--- src/rtl/stepper_pkg.sv ---
// stepper_pkg: shared state type, coil phase table and phase-index stepping helper
package stepper_pkg;

    typedef enum logic {IDLE, RUN} state_t;

    // Entry [0] is the last element of the concatenation: 1000, 1100, 0100, ... 1001
    localparam logic [7:0][3:0] PHASE_TABLE = {
        4'b1001, 4'b0001, 4'b0011, 4'b0010,
        4'b0110, 4'b0100, 4'b1100, 4'b1000
    };

    // Half-step moves one entry. Full-step always lands on an odd (two-coil) entry:
    // an odd index moves two entries, an even index moves to its odd neighbour.
    function automatic logic [2:0] next_index(input logic [2:0] idx, input logic dir, input logic half);
        logic [1:0] hi_up;
        logic [1:0] hi_dn;
        hi_up = idx[0] ? idx[2:1] + 2'd1 : idx[2:1];
        hi_dn = idx[2:1] - 2'd1;
        if (half)
            return dir ? idx + 3'd1 : idx - 3'd1;
        return dir ? {hi_up, 1'b1} : {hi_dn, 1'b1};
    endfunction

endpackage

--- src/rtl/stepper_ctrl_if.sv ---
// stepper_ctrl_if: move-command handshake between motion control and the sequencer
interface stepper_ctrl_if #(
    parameter int STEP_W = 16,
    parameter int DIV_W  = 20
);
    logic              valid;
    logic              ready;
    logic [STEP_W-1:0] steps;
    logic              dir;
    logic              half;
    logic [DIV_W-1:0]  period;

    modport master (output valid, steps, dir, half, period, input ready);
    modport slave  (input valid, steps, dir, half, period, output ready);
endinterface

--- src/rtl/step_rate_gen.sv ---
// step_rate_gen: divider that ticks once every period+1 clocks while not cleared
module step_rate_gen #(
    parameter int DIV_W = 20
) (
    input  logic             clk,
    input  logic             reset,
    input  logic             clear,
    input  logic [DIV_W-1:0] period,
    output logic             tick
);
    logic [DIV_W-1:0] cnt_q, cnt_d;

    // Tick on the terminal count and wrap to zero; held at zero while cleared
    always_comb begin
        tick  = !clear && cnt_q == period;
        cnt_d = (clear || tick) ? '0 : cnt_q + DIV_W'(1);
    end

    // Divider register
    always_ff @(posedge clk or posedge reset) begin
        if (reset)
            cnt_q <= '0;
        else
            cnt_q <= cnt_d;
    end
endmodule

--- src/rtl/stepper_ctrl.sv ---
// stepper_ctrl: command-driven 4-coil unipolar stepper sequencer with position tracking
module stepper_ctrl
    import stepper_pkg::*;
#(
    parameter int STEP_W = 16,
    parameter int DIV_W  = 20,
    parameter int POS_W  = 24
) (
    input  logic             clk,
    input  logic             reset,
    stepper_ctrl_if.slave    cmd,
    input  logic             stop,
    input  logic             hold_en,
    output logic [3:0]       coils,
    output logic             busy,
    output logic             done,
    output logic             aborted,
    output logic [POS_W-1:0] position
);
    state_t            state_q, state_d;
    logic [2:0]        idx_q, idx_d;
    logic [3:0]        coils_q, coils_d;
    logic [POS_W-1:0]  pos_q, pos_d;
    logic [STEP_W-1:0] steps_q, steps_d;
    logic [DIV_W-1:0]  period_q, period_d;
    logic              dir_q, dir_d;
    logic              half_q, half_d;
    logic              done_q, done_d;
    logic              aborted_q, aborted_d;
    logic              zero_q, zero_d;
    logic              tick;
    logic [POS_W-1:0]  delta;

    step_rate_gen #(.DIV_W(DIV_W)) u_rate (
        .clk    (clk),
        .reset  (reset),
        .clear  (state_q != RUN),
        .period (period_q),
        .tick   (tick)
    );

    assign cmd.ready = state_q == IDLE;
    assign busy      = state_q == RUN;
    assign coils     = coils_q;
    assign done      = done_q;
    assign aborted   = aborted_q;
    assign position  = pos_q;
    assign delta     = half_q ? POS_W'(1) : POS_W'(2);

    // Command acceptance, step sequencing, abort and registered coil drive
    always_comb begin
        state_d   = state_q;
        idx_d     = idx_q;
        pos_d     = pos_q;
        steps_d   = steps_q;
        period_d  = period_q;
        dir_d     = dir_q;
        half_d    = half_q;
        done_d    = zero_q;
        aborted_d = 1'b0;
        zero_d    = 1'b0;
        if (state_q == IDLE) begin
            if (cmd.valid) begin
                steps_d  = cmd.steps;
                period_d = cmd.period;
                dir_d    = cmd.dir;
                half_d   = cmd.half;
                zero_d   = cmd.steps == '0;
                state_d  = cmd.steps == '0 ? IDLE : RUN;
            end
        end else if (stop) begin
            state_d   = IDLE;
            done_d    = 1'b1;
            aborted_d = 1'b1;
        end else if (tick) begin
            idx_d   = next_index(idx_q, dir_q, half_q);
            pos_d   = dir_q ? pos_q + delta : pos_q - delta;
            steps_d = steps_q - STEP_W'(1);
            if (steps_q == STEP_W'(1)) begin
                state_d = IDLE;
                done_d  = 1'b1;
            end
        end
        coils_d = (state_d == RUN || hold_en) ? PHASE_TABLE[idx_d] : 4'b0000;
    end

    // State and datapath registers
    always_ff @(posedge clk or posedge reset) begin
        if (reset) begin
            state_q   <= IDLE;
            idx_q     <= '0;
            coils_q   <= '0;
            pos_q     <= '0;
            steps_q   <= '0;
            period_q  <= '0;
            dir_q     <= 1'b0;
            half_q    <= 1'b0;
            done_q    <= 1'b0;
            aborted_q <= 1'b0;
            zero_q    <= 1'b0;
        end else begin
            state_q   <= state_d;
            idx_q     <= idx_d;
            coils_q   <= coils_d;
            pos_q     <= pos_d;
            steps_q   <= steps_d;
            period_q  <= period_d;
            dir_q     <= dir_d;
            half_q    <= half_d;
            done_q    <= done_d;
            aborted_q <= aborted_d;
            zero_q    <= zero_d;
        end
    end
endmodule

--- src/flat_wrapper.sv ---
// flat-port wrapper written by rule: the top's interface ports become plain ports
module stepper_ctrl_flat import stepper_pkg::*;
#(
    parameter int STEP_W = 16,
    parameter int DIV_W  = 20,
    parameter int POS_W  = 24
)
  (clk, reset, stop, hold_en, coils, busy, done, aborted, position, cmd_valid, cmd_steps, cmd_dir, cmd_half, cmd_period, cmd_ready);
  stepper_ctrl_if #(.STEP_W(STEP_W), .DIV_W(DIV_W)) cmd_i ();
  input  logic clk;
  input  logic reset;
  input  logic stop;
  input  logic hold_en;
  output logic [3:0] coils;
  output logic busy;
  output logic done;
  output logic aborted;
  output logic [POS_W-1:0] position;
  input wire logic [$bits(cmd_i.valid)-1:0] cmd_valid;
  input wire logic [$bits(cmd_i.steps)-1:0] cmd_steps;
  input wire logic [$bits(cmd_i.dir)-1:0] cmd_dir;
  input wire logic [$bits(cmd_i.half)-1:0] cmd_half;
  input wire logic [$bits(cmd_i.period)-1:0] cmd_period;
  output wire logic [$bits(cmd_i.ready)-1:0] cmd_ready;
  assign cmd_i.valid = cmd_valid;
  assign cmd_i.steps = cmd_steps;
  assign cmd_i.dir = cmd_dir;
  assign cmd_i.half = cmd_half;
  assign cmd_i.period = cmd_period;
  assign cmd_ready = cmd_i.ready;
  stepper_ctrl #(.STEP_W(STEP_W), .DIV_W(DIV_W), .POS_W(POS_W)) u_core (.clk(clk), .reset(reset), .cmd(cmd_i), .stop(stop), .hold_en(hold_en), .coils(coils), .busy(busy), .done(done), .aborted(aborted), .position(position));
endmodule
--- config.mk ---
export PLATFORM = asap7
export DESIGN_NAME = stepper_ctrl_flat
export DESIGN_NICKNAME = d
export VERILOG_FILES = /design/src/rtl/stepper_pkg.sv /design/src/rtl/stepper_ctrl_if.sv /design/src/rtl/step_rate_gen.sv /design/src/rtl/stepper_ctrl.sv /design/src/flat_wrapper.sv
export SDC_FILE = /design/constraint.sdc
export NUM_CORES = 1
export LEC_CHECK = 0
export ABC_AREA = 1
export ABC_CLOCK_PERIOD_IN_PS = 410
export BUFFER_PORTS_ARGS = -buffer_cell BUFx2_ASAP7_75t_R
export CORE_MARGIN = 0.5
export CORE_UTILIZATION = 55
export CORNER = TC
export DETAILED_ROUTE_END_ITERATION = 8
export GPL_ROUTABILITY_DRIVEN = 0
export PLACE_DENSITY = 0.77
export SLEW_MARGIN = 0
export SYNTH_ARGS = -nofsm -noshare
export SYNTH_HDL_FRONTEND = slang
export SYNTH_SLANG_ARGS = --single-unit
--- constraint.sdc ---
# times in ps, capacitances in fF
create_clock -name clk -period 410 [get_ports clk]
set_input_delay 20.5 -clock clk [delete_from_list [all_inputs] [get_ports clk]]
set_output_delay 20.5 -clock clk [all_outputs]
set_load 1 [all_outputs]
* Word level (Yosys, flattened, before mapping) *
Memories as Yosys holds them, arrays and structs flattened.
Cells that the tools add are included.

operators by class
  $add $sub $neg = 8
  multiply operators = 0
  div/mod/pow operators = 0
  $lt $le $gt $ge = 1
  equality and inequality tests = 4
  shift operators = 0
  muxes and demuxes = 35
  bitwise logic cells = 2
  reduce and logical (&&, ||, !) cells = 8

operator list
  cell                                                                  count
  16-bit two-way mux                                                    4
  24-bit adder                                                          1
  24-bit two-way mux                                                    1
  24-bit subtractor                                                     1
  3-bit two-way mux                                                     7
  20-bit by 1-bit adder with 20-bit output, second input constant       1
  20-bit == test                                                        1
  20-bit two-way mux                                                    1
  1-bit two-way mux                                                     18
  16-bit by 1-bit == test with 1-bit output, second input constant      1
  16-bit logical NOT                                                    1
  16-bit by 1-bit subtractor with 16-bit output, second input constant  1
  4-bit two-way mux                                                     2
  3-bit AND reduction                                                   2
  3-bit by 4-bit < comparator with 1-bit output, second input constant  1
  2-bit two-way mux                                                     2
  2-bit inequality test, second input constant                          2
  3-bit by 1-bit adder with 3-bit output, second input constant         1
  3-bit by 1-bit subtractor with 3-bit output, second input constant    1
  2-bit by 1-bit adder with 2-bit output, second input constant         1
  1-bit logical OR                                                      2
  1-bit NOT                                                             2
  2-bit AND reduction                                                   1
  2-bit nonzero test                                                    1
  other kinds (2)                                                       2

storage, ports and cells
  bits in registers = 93
  latch bits = 0
  bits in writable memories = 0
  memory bits (read-only) = 32
  bits of input ports = 43
  memories = 1

memories
  name              depth  bits a word  rd ports  clocked after memory_dff  write ports  line                source
  (name not given)  8      4            1         0                         0            stepper_ctrl.sv:84  coils_d = (state_d == RUN || hold_en) ? PHASE_TABLE[idx_d] : 4'b0000;

* Logic depth before layout (Yosys ltp) *
Gate-level depths: netlist of run 1.

  depth after elaboration = 12
  gate-level depth with buffers = 12
  depth with buffers taken out = 11

* Cells and area by module *
A second synthesis of run 1 with hierarchy kept.

unflattened totals
  cell total of the unflattened synthesis = 781
  area, all modules = 100.966 µm²

by module, submodules not included
  module         instances  cells an instance  area each (µm²)  sequential area each (µm²)
  stepper_ctrl   1          620                78.003           27.673
  step_rate_gen  1          161                22.964           7.582

* Worst setup path after synthesis of run 1 *
Ideal clock, no wire load.

  kind = register to register
  start point = register u_core.u_rate.cnt_q[16]
  end point = register u_core.pos_q[7], in the netlist u_core.position[7]
  library setup time = 18.9 ps
  arrival time = 297.2 ps
  data required time = 391.1 ps
  setup slack = 94.0 ps
  cell stages (with the launch flop) = 11
  path buffers = 1
  cells stage by stage = DFFASRHQNx1 XNOR2x2 AND2x2 NAND2x2 INVx1 NAND2x2 NOR3x2 BUFx4f OAI21x1 AO21x1 OA21x2

between the ends
  word-level cells in the longest chain between the ends = 3

RTL lines
  item                           line                 source
  from (decl)                    step_rate_gen.sv:11  logic [DIV_W-1:0] cnt_q, cnt_d;
  from (signal assigned)         step_rate_gen.sv:24  cnt_q <= cnt_d;
  20-bit == test                 step_rate_gen.sv:15  tick = !clear && cnt_q == period;
  1-bit logical AND              step_rate_gen.sv:15
  3-bit AND reduction (no line)  -
  to (signal assigned)           stepper_ctrl.sv:105  pos_q <= pos_d;
  to (decl)                      stepper_ctrl.sv:23   logic [POS_W-1:0] pos_q, pos_d;

Every way passes these cells.
A chain may end at the register's enable or synchronous reset.

* Worst setup path after layout of run 1 *
  start point = register u_core.u_rate.cnt_q[8]
  end point = register u_core.steps_q[8]

between the ends
  word-level cells in the longest chain between the ends = 4

RTL lines
  item                             line                 source
  20-bit == test                   step_rate_gen.sv:15
  1-bit logical AND                step_rate_gen.sv:15
  2-bit inequality test (no line)  -
  3-bit AND reduction (no line)    -
  to (signal assigned)             stepper_ctrl.sv:106  steps_q <= steps_d;
  to (decl)                        stepper_ctrl.sv:24   logic [STEP_W-1:0] steps_q, steps_d;

Every way passes these cells.

==> flow_summary.toml, run 1 <==
[power_and_ir_drop]
p_sw_w = 0.000369
clkPwrFrac = 0.186
power_frac_seq = 0.327
vdd_drop_max_v = 0.00267
swShare = 0.429
p_int_w = 0.000492
powerDensity_nw_per_um2 = 7290
p_comb_frac = 0.486
p_leak_nw = 79.5

[detailed_routing]
wl_per_cell_um = 1.57
vias_per_cell = 6.34
firstDrtPassIters = 4
dr_total_vias = 6949
drt_iter0_markers = 136
wl_um = 1730
drc = 0
drtAntennaViolNets = 0

[critical_path]
reg2reg_setup_slack_ps = 41
cp-end-kind = "flop"
path_class = "flop to flop"
critPathArrivalTime_ps = 420
start_kind = "flop"
critPathMaxFanout = 13
worstReg2RegStart = "u_core.u_rate.cnt_q[8]$_DFF_PP0_"
cp.required_ps = 461
startpoint = "u_core.u_rate.cnt_q[8]$_DFF_PP0_"
r2r_end = "u_core.steps_q[8]$_DFFE_PP0P_"
reg2regPathDepth = 10

[die]
die_x_um = 14.3
coreArea_um2 = 176
rows = 49
start_util = 0.556
io_pins = 75
die_h_um = 14.3
dieArea_um2 = 205

[sta]
rsz0062_at_grt = "no"
worstMarginPinSlew_ps = 224
slew_headroom = 0.301
slew_viol_final = 0
fmax_mhz = 2710
hold_viol = 0
final.setup.tns_ps = 0
min_period_over_period = 0.900
holdWs_ps = 3.25
finalSetupViolCount = 0
min_period_ps = 369
finClkSkew_ps = 6.67

[grt]
grt_max_degree = 71
track_usage = 0.106
grt_pass1_vias = 6648
grt.overflow.total = 0
grt_pass1_wl_um = 2920

[yosys]
synthesis.area_um2 = 97.7
yosysWarningCount = 1
synth.largest_area_cell = "DFFASRHQNx1"
syn_avg_cell_area_um2 = 0.134
synth.area.top_cells = "DFFASRHQNx1 (36%), NOR2x1 (7.7%), AO21x1 (7.3%), XOR2x2 (5.6%), NAND2x1 (5.5%)"
synth_ff_type = "DFFASRHQNx1"
synthCells = 732
ys_ff_latch = 93
ys_types = 40
netlist.area_leader.share = 0.361
ys_seq_area_frac = 0.361
async_flop_share = 1.00

[final_layout]
flow.area_growth_from_synthesis_pct = 20.8
stdcell_area_um2 = 118
drive_gt1_frac = 0.334
fin_nets = 1037
n_antenna_cell = 0

[min_path]
hold_class = "input port to flop"
min_to = "u_core.steps_q[14]$_DFFE_PP0P_"
hp-start = "cmd_steps[14]"
min_path_cells = 5

[cts]
cts_tree = "done"
clkSinkCount = 93
cts-buffers-inserted = 9
clock_path_buffers = 2
cts_root_buf = "BUFx4"
cts_resized = 0
htreeDepth = 3
clkSlewWorstSetupHoldPaths_ps = 33
clock_latency_ps = 69

[job]
maxCapViolCount = 0

[placement]
dp_hpwl_um = 1260
port_buffers = 74
place_area_um2 = 109

[outcome]
status = "complete, no violations"
## through the flow
| step | setup slack, ps | power [W] | utilization | instances |
|---|---|---|---|---|
| 6_report | 41.1 | 0.000861 | 0.672 | 1096 |
| 5_1_grt | 32.5 | 0.000896 | 0.672 | 1096 |
| 4_1_cts | 44.8 | 0.000864 | 0.670 | 1092 |
| 3_5_place_dp | 49.2 | 0.000684 | 0.621 | 987 |
| 3_3_place_gp | 54.0 | 0.000681 | 0.621 | 987 |
| 2_1_floorplan | 94.0 | 0.000645 | - | 824 |
## synth_stat cells (5+ instances only)
cell         number
OA21x2           21
OAI21x1          43
OR4x1             9
AO21x1           82
XOR2x2           34
INVx2             5
NAND2x1          62
AND3x1           26
DFFASRHQNx1      93
BUFx2            14
XNOR2x2          30
NAND2x2          12
NOR3x1            7
NAND3x1          11
AND2x2           21
AOI21x1          32
INVx1           101
NOR2x1           86
OR3x1            11
## metal layers
layer / vias up / global-route usage / wire [um]
M2: 3813 / 0.244 / 652
M3: 316 / 0.225 / 910
M1: 2769 / - / -
M6: 0 / 0 / 0
M4: 51 / 0.0227 / 123
M5: 0 / 0.0250 / 40
M7: - / 0 / 0
## worst max-delay path: stages, from the launching register on
cell,delay [ps]
DFFASRHQNx1,82
XNOR2x2,43
NAND2x1,12
NOR2x1,17
INVx1,18
NOR2x2,20
NAND3x2,39
NAND2x2,38
BUFx3,44
NOR2x1,14
AO21x1,17
## repair_timing
action / in CTS / in global routing
hold buffers: 89 / 4
hold endpoints to repair: 75 / 4
setup buffers: 0 / 0
## kinds of logic after synthesis
group | count (synthesis) | synth area share
AOI/OAI and AO/OA | 188 | 0.199
xor gates and xnor gates | 66 | 0.109
adders and majority gates | 1 | 0.00209
buffers and inverters | 127 | 0.0695
DFF | 93 | 0.361
other | 1 | 0.000447
and+or+nand+nor | 256 | 0.260
## layout by cell type (no fill, tap or decap), types with 26 or more instances in the layout
| cell | netlist | final |
|---|---|---|
| BUFx2 | 14 | 167 |
| INVx1 | 101 | 100 |
| DFFASRHQNx1 | 93 | 93 |
| TIEHIx1 | 1 | 93 |
| NOR2x1 | 86 | 86 |
| AO21x1 | 82 | 82 |
| NAND2x1 | 62 | 62 |
| OAI21x1 | 43 | 43 |
| XOR2x2 | 34 | 34 |
| AOI21x1 | 32 | 32 |
| XNOR2x2 | 30 | 30 |
| AND3x1 | 26 | 26 |
## registers in the layout (all words and copies together) (netlist names)
register / cells
u_core.coils: 4
u_core.dir_q: 1
u_core.zero_q: 1
u_core.period_q: 20
u_core.position: 24
u_core.idx_q: 3
u_core.busy: 1
u_core.aborted: 1
u_core.u_rate.cnt_q: 20
u_core.done: 1
u_core.half_q: 1
u_core.steps_q: 16
## power groups by stage
stage | clock (W) | sequential (W) | combinational [W]
final | 0.000160 | 0.000282 | 0.000419
after global routing | 0.000171 | 0.000285 | 0.000440
after CTS | 0.000164 | 0.000282 | 0.000418
after detailed placement | 0 | 0.000288 | 0.000395
after global placement | 0 | 0.000289 | 0.000393
after floorplan | 0 | 0.000282 | 0.000363
## cell type report
cell class / instances / area, um^2
sequential: 93 / 35.3
inverter: 107 / 4.81
tap: 98 / 2.86
timing repair buffer: 178 / 13.3
clock buffer: 9 / 0.919
clock inverter: 7 / 1.22
multi-input combinational: 511 / 55.7
tie: 93 / 4.07
fill: 974 / 57.6
## worst max path at each step
stage                                           end  slack [ps]  cells after the start
detailed placement  u_core.position[23]$_DFFE_PP0P_          49                     10
floorplan            u_core.position[7]$_DFFE_PP0P_          94                     10
global route          u_core.steps_q[8]$_DFFE_PP0P_          33                     10
global placement    u_core.position[23]$_DFFE_PP0P_          54                     10
finish                u_core.steps_q[8]$_DFFE_PP0P_          41                     10
CTS                   u_core.steps_q[8]$_DFFE_PP0P_          45                     10
No activity file was read; power rests on OpenSTA's default activity.
==> run 2, diff against run 1 <==
Settings changed: HOLD_SLACK_MARGIN set to 12.0.
==> flow_summary.toml, run 2 (synthesis results as in run 1) <==
[min_path]
hold_class = "input port to flop"
min_to = "u_core.period_q[3]$_DFFE_PP0P_"
min_path_cells = 5
hp-start = "cmd_period[3]"

[detailed_routing]
drtAntennaViolNets = 0
drc = 0
firstDrtPassIters = 4
wl_um = 1760
wl_per_cell_um = 1.57
vias_per_cell = 6.29
drt_iter0_markers = 136
dr_total_vias = 7030

[sta]
min_period_over_period = 0.923
fmax_mhz = 2640
worstMarginPinSlew_ps = 233
fin_ws_ps = 31.7
rsz0062_at_grt = "no"
slew_viol_final = 0
finalSetupViolCount = 0
slew_headroom = 0.271
final.setup.tns_ps = 0
hold_viol = 0
finClkSkew_ps = 6.69
min_period_ps = 378

[final_layout]
layoutNonFillerInstCount = 1117
drive_gt1_frac = 0.347
multi_input_area_um2 = 55.7
n_antenna_cell = 0
seqCellArea_um2 = 35.3
fillers = 971
final_cell_mix = "BUFx2 (188), INVx1 (100), DFFASRHQNx1 (93), TIEHIx1 (93), NOR2x1 (86)"
flow.area_growth_from_synthesis_pct = 22.4
final_common_cell = "BUFx2"
stdcell_area_um2 = 120
fin_nets = 1058
largest_reg_flops = 24

[grt]
grt_pass1_wl_um = 2980
grt.overflow.total = 0
grt_max_degree = 71
track_usage = 0.109
grt_pass1_vias = 6841

[critical_path]
crit_slowest_cell = "DFFASRHQNx1"
cp_top_family = "simple AND/OR/NAND/NOR gates"
worstReg2RegStart = "u_core.u_rate.cnt_q[8]$_DFF_PP0_"
path_class = "flop to flop"
cp.required_ps = 458
reg2reg_setup_slack_ps = 32
crit_chain = "XNOR2x2 -> NAND2x1 -> NOR2x1 -> INVx1 -> NOR2x2 -> NAND3x2 -> NAND2x2 -> BUFx3 -> OAI21x1 -> BUFx2 -> OAI22x1"
reg2regPathDepth = 11
path_buf_inv = 3
cp_num_cells = 11
critPathArrivalTime_ps = 426
cp-end-kind = "flop"
start_kind = "flop"
r2r_end = "u_core.steps_q[11]$_DFFE_PP0P_"
critPathMaxFanout = 13
slowest_delay_ps = 82

[cts]
cts_tree = "done"
clock_path_buffers = 2
clkSlewWorstSetupHoldPaths_ps = 33
clock_latency_ps = 69
htreeDepth = 3
cts_root_buf = "BUFx4"
cts-buffers-inserted = 9
clkSinkCount = 93
cts_resized = 0
post-cts-setup-buffer-count = 0

[outcome]
status = "complete, no violations"

[power_and_ir_drop]
p_leak_nw = 81.2
powerDensity_nw_per_um2 = 7270
vdd_drop_max_v = 0.00268

[die]
coreArea_um2 = 176
dieArea_um2 = 205
start_util = 0.556
die_h_um = 14.3
rows = 49
die_x_um = 14.3
io_pins = 75

[placement]
place_area_um2 = 109
dpl.cell_count = 987
dp_hpwl_um = 1260
dp_slack_ps = 49.2
port_buffers = 74

[job]
maxCapViolCount = 0
run 2: worst max-delay path by stage:
stage	startpoint	endpoint	slack [ps]
2_1_floorplan	u_core.u_rate.cnt_q[16]$_DFF_PP0_	u_core.position[7]$_DFFE_PP0P_	94
5_1_grt	u_core.u_rate.cnt_q[8]$_DFF_PP0_	u_core.steps_q[11]$_DFFE_PP0P_	22
6_report	u_core.u_rate.cnt_q[8]$_DFF_PP0_	u_core.steps_q[11]$_DFFE_PP0P_	32
4_1_cts	u_core.u_rate.cnt_q[8]$_DFF_PP0_	u_core.steps_q[11]$_DFFE_PP0P_	36
3_5_place_dp	u_core.dir_q$_DFFE_PP0P_	u_core.position[23]$_DFFE_PP0P_	49
3_3_place_gp	u_core.dir_q$_DFFE_PP0P_	u_core.position[23]$_DFFE_PP0P_	54
run 2: final cells by class:
type                       instances  area share
multi-input combinational        511       0.465
sequential                        93       0.295
timing repair buffer             199       0.124
inverter                         107      0.0402
tie                               93      0.0340
tap                               98      0.0239
clock inverter                     7      0.0102
clock buffer                       9     0.00768
run 2: where the power goes:
part	switching (W)	leakage (nW)	internal [W]
sequential	0.0000407	15.1	0.000241
clock	0.000109	2.11	0.0000522
combinational	0.000223	64.0	0.000204
total	0.000372	81.2	0.000497
run 2: stage by stage:
| stage | total power (W) | util | hold slack, ps |
|---|---|---|---|
| 2_1_floorplan | 0.000645 | - | 28.3 |
| 3_3_place_gp | 0.000681 | 0.621 | 44.9 |
| 3_5_place_dp | 0.000684 | 0.621 | 45.2 |
| 4_1_cts | 0.000871 | 0.680 | 14.0 |
| 5_1_grt | 0.000904 | 0.681 | 12.9 |
| 6_report | 0.000870 | 0.681 | 16.1 |
run 2: repair_timing:
action | 4_1_cts | 5_1_grt
endpoints found under the hold margin | 115 | 1
hold buffers | 113 | 1
endpoints found under the setup margin | 0 | 0
run 2: worst min-delay path, stage by stage:
cell,delay (ps)
BUFx2,15
BUFx2,17
BUFx2,17
AO21x1,19
BUFx2,17
run 2: routing by layer:
metal / share of wire / GRT usage / vias up / wire [um]
M7: 0 / 0 / - / 0
M6: 0 / 0 / 0 / 0
M5: 0.020 / 0.0232 / 0 / 35
M4: 0.068 / 0.0229 / 53 / 119
M3: 0.54 / 0.235 / 309 / 945
M2: 0.37 / 0.246 / 3857 / 657
M1: - / - / 2811 / -
==> run 3, diff against run 2 <==
Settings changed: ABC_AREA 1 to not set.
==> flow_summary.toml, run 3 <==
[critical_path]
path_class = "flop to flop"
reg2reg_setup_slack_ps = 13
cp.required_ps = 460
slowest_delay_ps = 76
worstReg2RegStart = "u_core.half_q$_DFFE_PP0P_"
crit_chain = "OR2x2 -> FAx1 -> AND4x1 -> OR2x2 -> AO221x1 -> OA22x2 -> XNOR2x2 -> AND2x2 -> XNOR2x2"
start_kind = "flop"
critPathArrivalTime_ps = 447
r2r_end = "u_core.position[14]$_DFFE_PP0P_"
crit_slowest_cell = "DFFASRHQNx1"
cp-end-kind = "flop"
critPathMaxFanout = 5
reg2regPathDepth = 9

[yosys]
ys_top_cells_by_count = "DFFASRHQNx1 (93), INVx1 (53), NAND2x1 (51), BUFx2 (46), AND3x1 (44)"
ys_types = 36
async_flop_share = 1.00
syn_avg_cell_area_um2 = 0.141
netlist.area_leader.share = 0.389
synthCells = 641
yosysWarningCount = 1
synth.area.top_cells = "DFFASRHQNx1 (39%), XNOR2x2 (6.2%), NAND2x1 (4.9%), OA21x2 (4.8%), AND3x1 (4.2%)"
ys_ff_latch = 93
synth.largest_area_cell = "DFFASRHQNx1"
synthesis.area_um2 = 90.7
ys_seq_area_frac = 0.389
synth.most_common_cell = "DFFASRHQNx1"
synth_ff_type = "DFFASRHQNx1"

[cts]
cts_tree = "done"
cts_resized = 0
clock_latency_ps = 68
cts-buffers-inserted = 9
clkSlewWorstSetupHoldPaths_ps = 30
cts_root_buf = "BUFx4"
htreeDepth = 3
clock_path_buffers = 2
clkSinkCount = 93

[power_and_ir_drop]
p_comb_frac = 0.377
swShare = 0.358
p_sw_w = 0.000258
powerDensity_nw_per_um2 = 6420
p_int_w = 0.000463
clkPwrFrac = 0.227
vdd_drop_max_v = 0.00221
p_leak_nw = 85.4
power_frac_seq = 0.396

[sta]
min_period_over_period = 0.968
hold_viol = 0
worstMarginPinSlew_ps = 200
fmax_mhz = 2520
min_period_ps = 397
slew_viol_final = 0
finClkSkew_ps = 5.94
slew_headroom = 0.376
finalSetupViolCount = 0
rsz0062_at_grt = "no"

[min_path]
hp-start = "cmd_steps[10]"
min_path_cells = 4
hold_class = "input port to flop"
min_to = "u_core.steps_q[10]$_DFFE_PP0P_"

[grt]
grt_pass1_vias = 6866
grt_pass1_wl_um = 3070
grt.overflow.total = 0
grt_max_degree = 61
track_usage = 0.120

[placement]
dpl.cell_count = 878
dp_hpwl_um = 1260
port_buffers = 74
place_area_um2 = 102

[detailed_routing]
wl_m4_um = 154
wl_um = 1850
vias_per_cell = 7.19
drt_iter0_markers = 260
drtAntennaViolNets = 0
firstDrtPassIters = 5
wl_m2_um = 621
m3WireLength_um = 1020
drc = 0
wl_per_cell_um = 1.83
dr_total_vias = 7272

[final_layout]
largest_reg_flops = 24
n_antenna_cell = 0
layoutNonFillerInstCount = 1011
fin_nets = 956
stdcell_area_um2 = 112
final_cell_mix = "BUFx2 (189), DFFASRHQNx1 (93), TIEHIx1 (93)"
flow.area_growth_from_synthesis_pct = 23.8
final_common_cell = "BUFx2"
drive_gt1_frac = 0.439

[die]
die_h_um = 13.8
io_pins = 75
start_util = 0.558
die_x_um = 13.8
rows = 47
dieArea_um2 = 192
coreArea_um2 = 162

[outcome]
status = "complete, no violations"

[job]
maxCapViolCount = 0
## run 3: layout make-up
cell class                 count  area (um^2)
clock buffer                  11         1.30
clock inverter                 5        0.700
fill                         790         50.1
inverter                      53         2.35
multi-input combinational    448         49.7
sequential                    93         35.3
tap                           94         2.74
tie                           93         4.07
timing repair buffer         214         16.1
## run 3: how the worst max path moves through the flow
| stage | from | cells after the start | endpoint |
|---|---|---|---|
| finish | u_core.half_q$_DFFE_PP0P_ | 9 | u_core.position[14]$_DFFE_PP0P_ |
| global route | u_core.half_q$_DFFE_PP0P_ | 9 | u_core.position[14]$_DFFE_PP0P_ |
| CTS | u_core.half_q$_DFFE_PP0P_ | 9 | u_core.position[14]$_DFFE_PP0P_ |
| detailed placement | u_core.half_q$_DFFE_PP0P_ | 9 | u_core.position[14]$_DFFE_PP0P_ |
| global placement | u_core.half_q$_DFFE_PP0P_ | 9 | u_core.position[14]$_DFFE_PP0P_ |
| floorplan | u_core.dir_q$_DFFE_PP0P_ | 13 | u_core.position[14]$_DFFE_PP0P_ |
## run 3: kinds of logic after synthesis
kind of cell / Yosys count / synth area share
xor+xnor: 55 / 0.0973
simple gates: 248 / 0.262
fa+ha+maj: 1 / 0.00225
other cells: 1 / 0.000482
compound gates: 144 / 0.186
buf+inv: 99 / 0.0625
flops: 93 / 0.389
## run 3: metrics by stage
| stage | util | hold slack, ps | setup slack [ps] | setup TNS, ps | power (W) |
|---|---|---|---|---|---|
| global placement | 0.626 | 47.4 | 23.1 | 0 | 0.000519 |
| CTS | 0.690 | 12.9 | 9.40 | 0 | 0.000716 |
| global route | 0.691 | 13.2 | 4.19 | 0 | 0.000744 |
| finish | 0.691 | 16.9 | 13.1 | 0 | 0.000721 |
| detailed placement | 0.626 | 47.8 | 16.6 | 0 | 0.000524 |
| floorplan | - | 27.4 | -62.7 | -269 | 0.000500 |
## run 3: power groups by stage
| stage | clock network, W | logic, W | registers, W |
|---|---|---|---|
| after floorplan | 0 | 0.000211 | 0.000289 |
| after global placement | 0 | 0.000228 | 0.000291 |
| after detailed placement | 0 | 0.000232 | 0.000292 |
| after CTS | 0.000166 | 0.000266 | 0.000285 |
| after global routing | 0.000172 | 0.000284 | 0.000287 |
| final | 0.000164 | 0.000272 | 0.000285 |
## run 3: worst max-delay path, delay by kind of cell, from the launching register on
kind,cells,cell delay (ps)
AND/OR/NAND/NOR,4,122
flip-flops,1,76
AO/OA/AOI/OAI,2,73
XOR/XNOR,2,66
adder cells (fa/ha/maj),1,41
## run 3: repair_timing
item | CTS | global route
setup buffers | 0 | 2
endpoints found under the hold margin | 104 | 1
hold buffers | 114 | 1
setup endpoints to repair | 0 | 1
## run 3: routing by layer
layer,track usage,vias up,part of all wire
M4,0.0192,79,0.083
M5,0.0333,0,0.029
M1,-,2713,-
M2,0.265,4017,0.34
M6,0,0,0
M3,0.265,463,0.55
M7,0,-,0
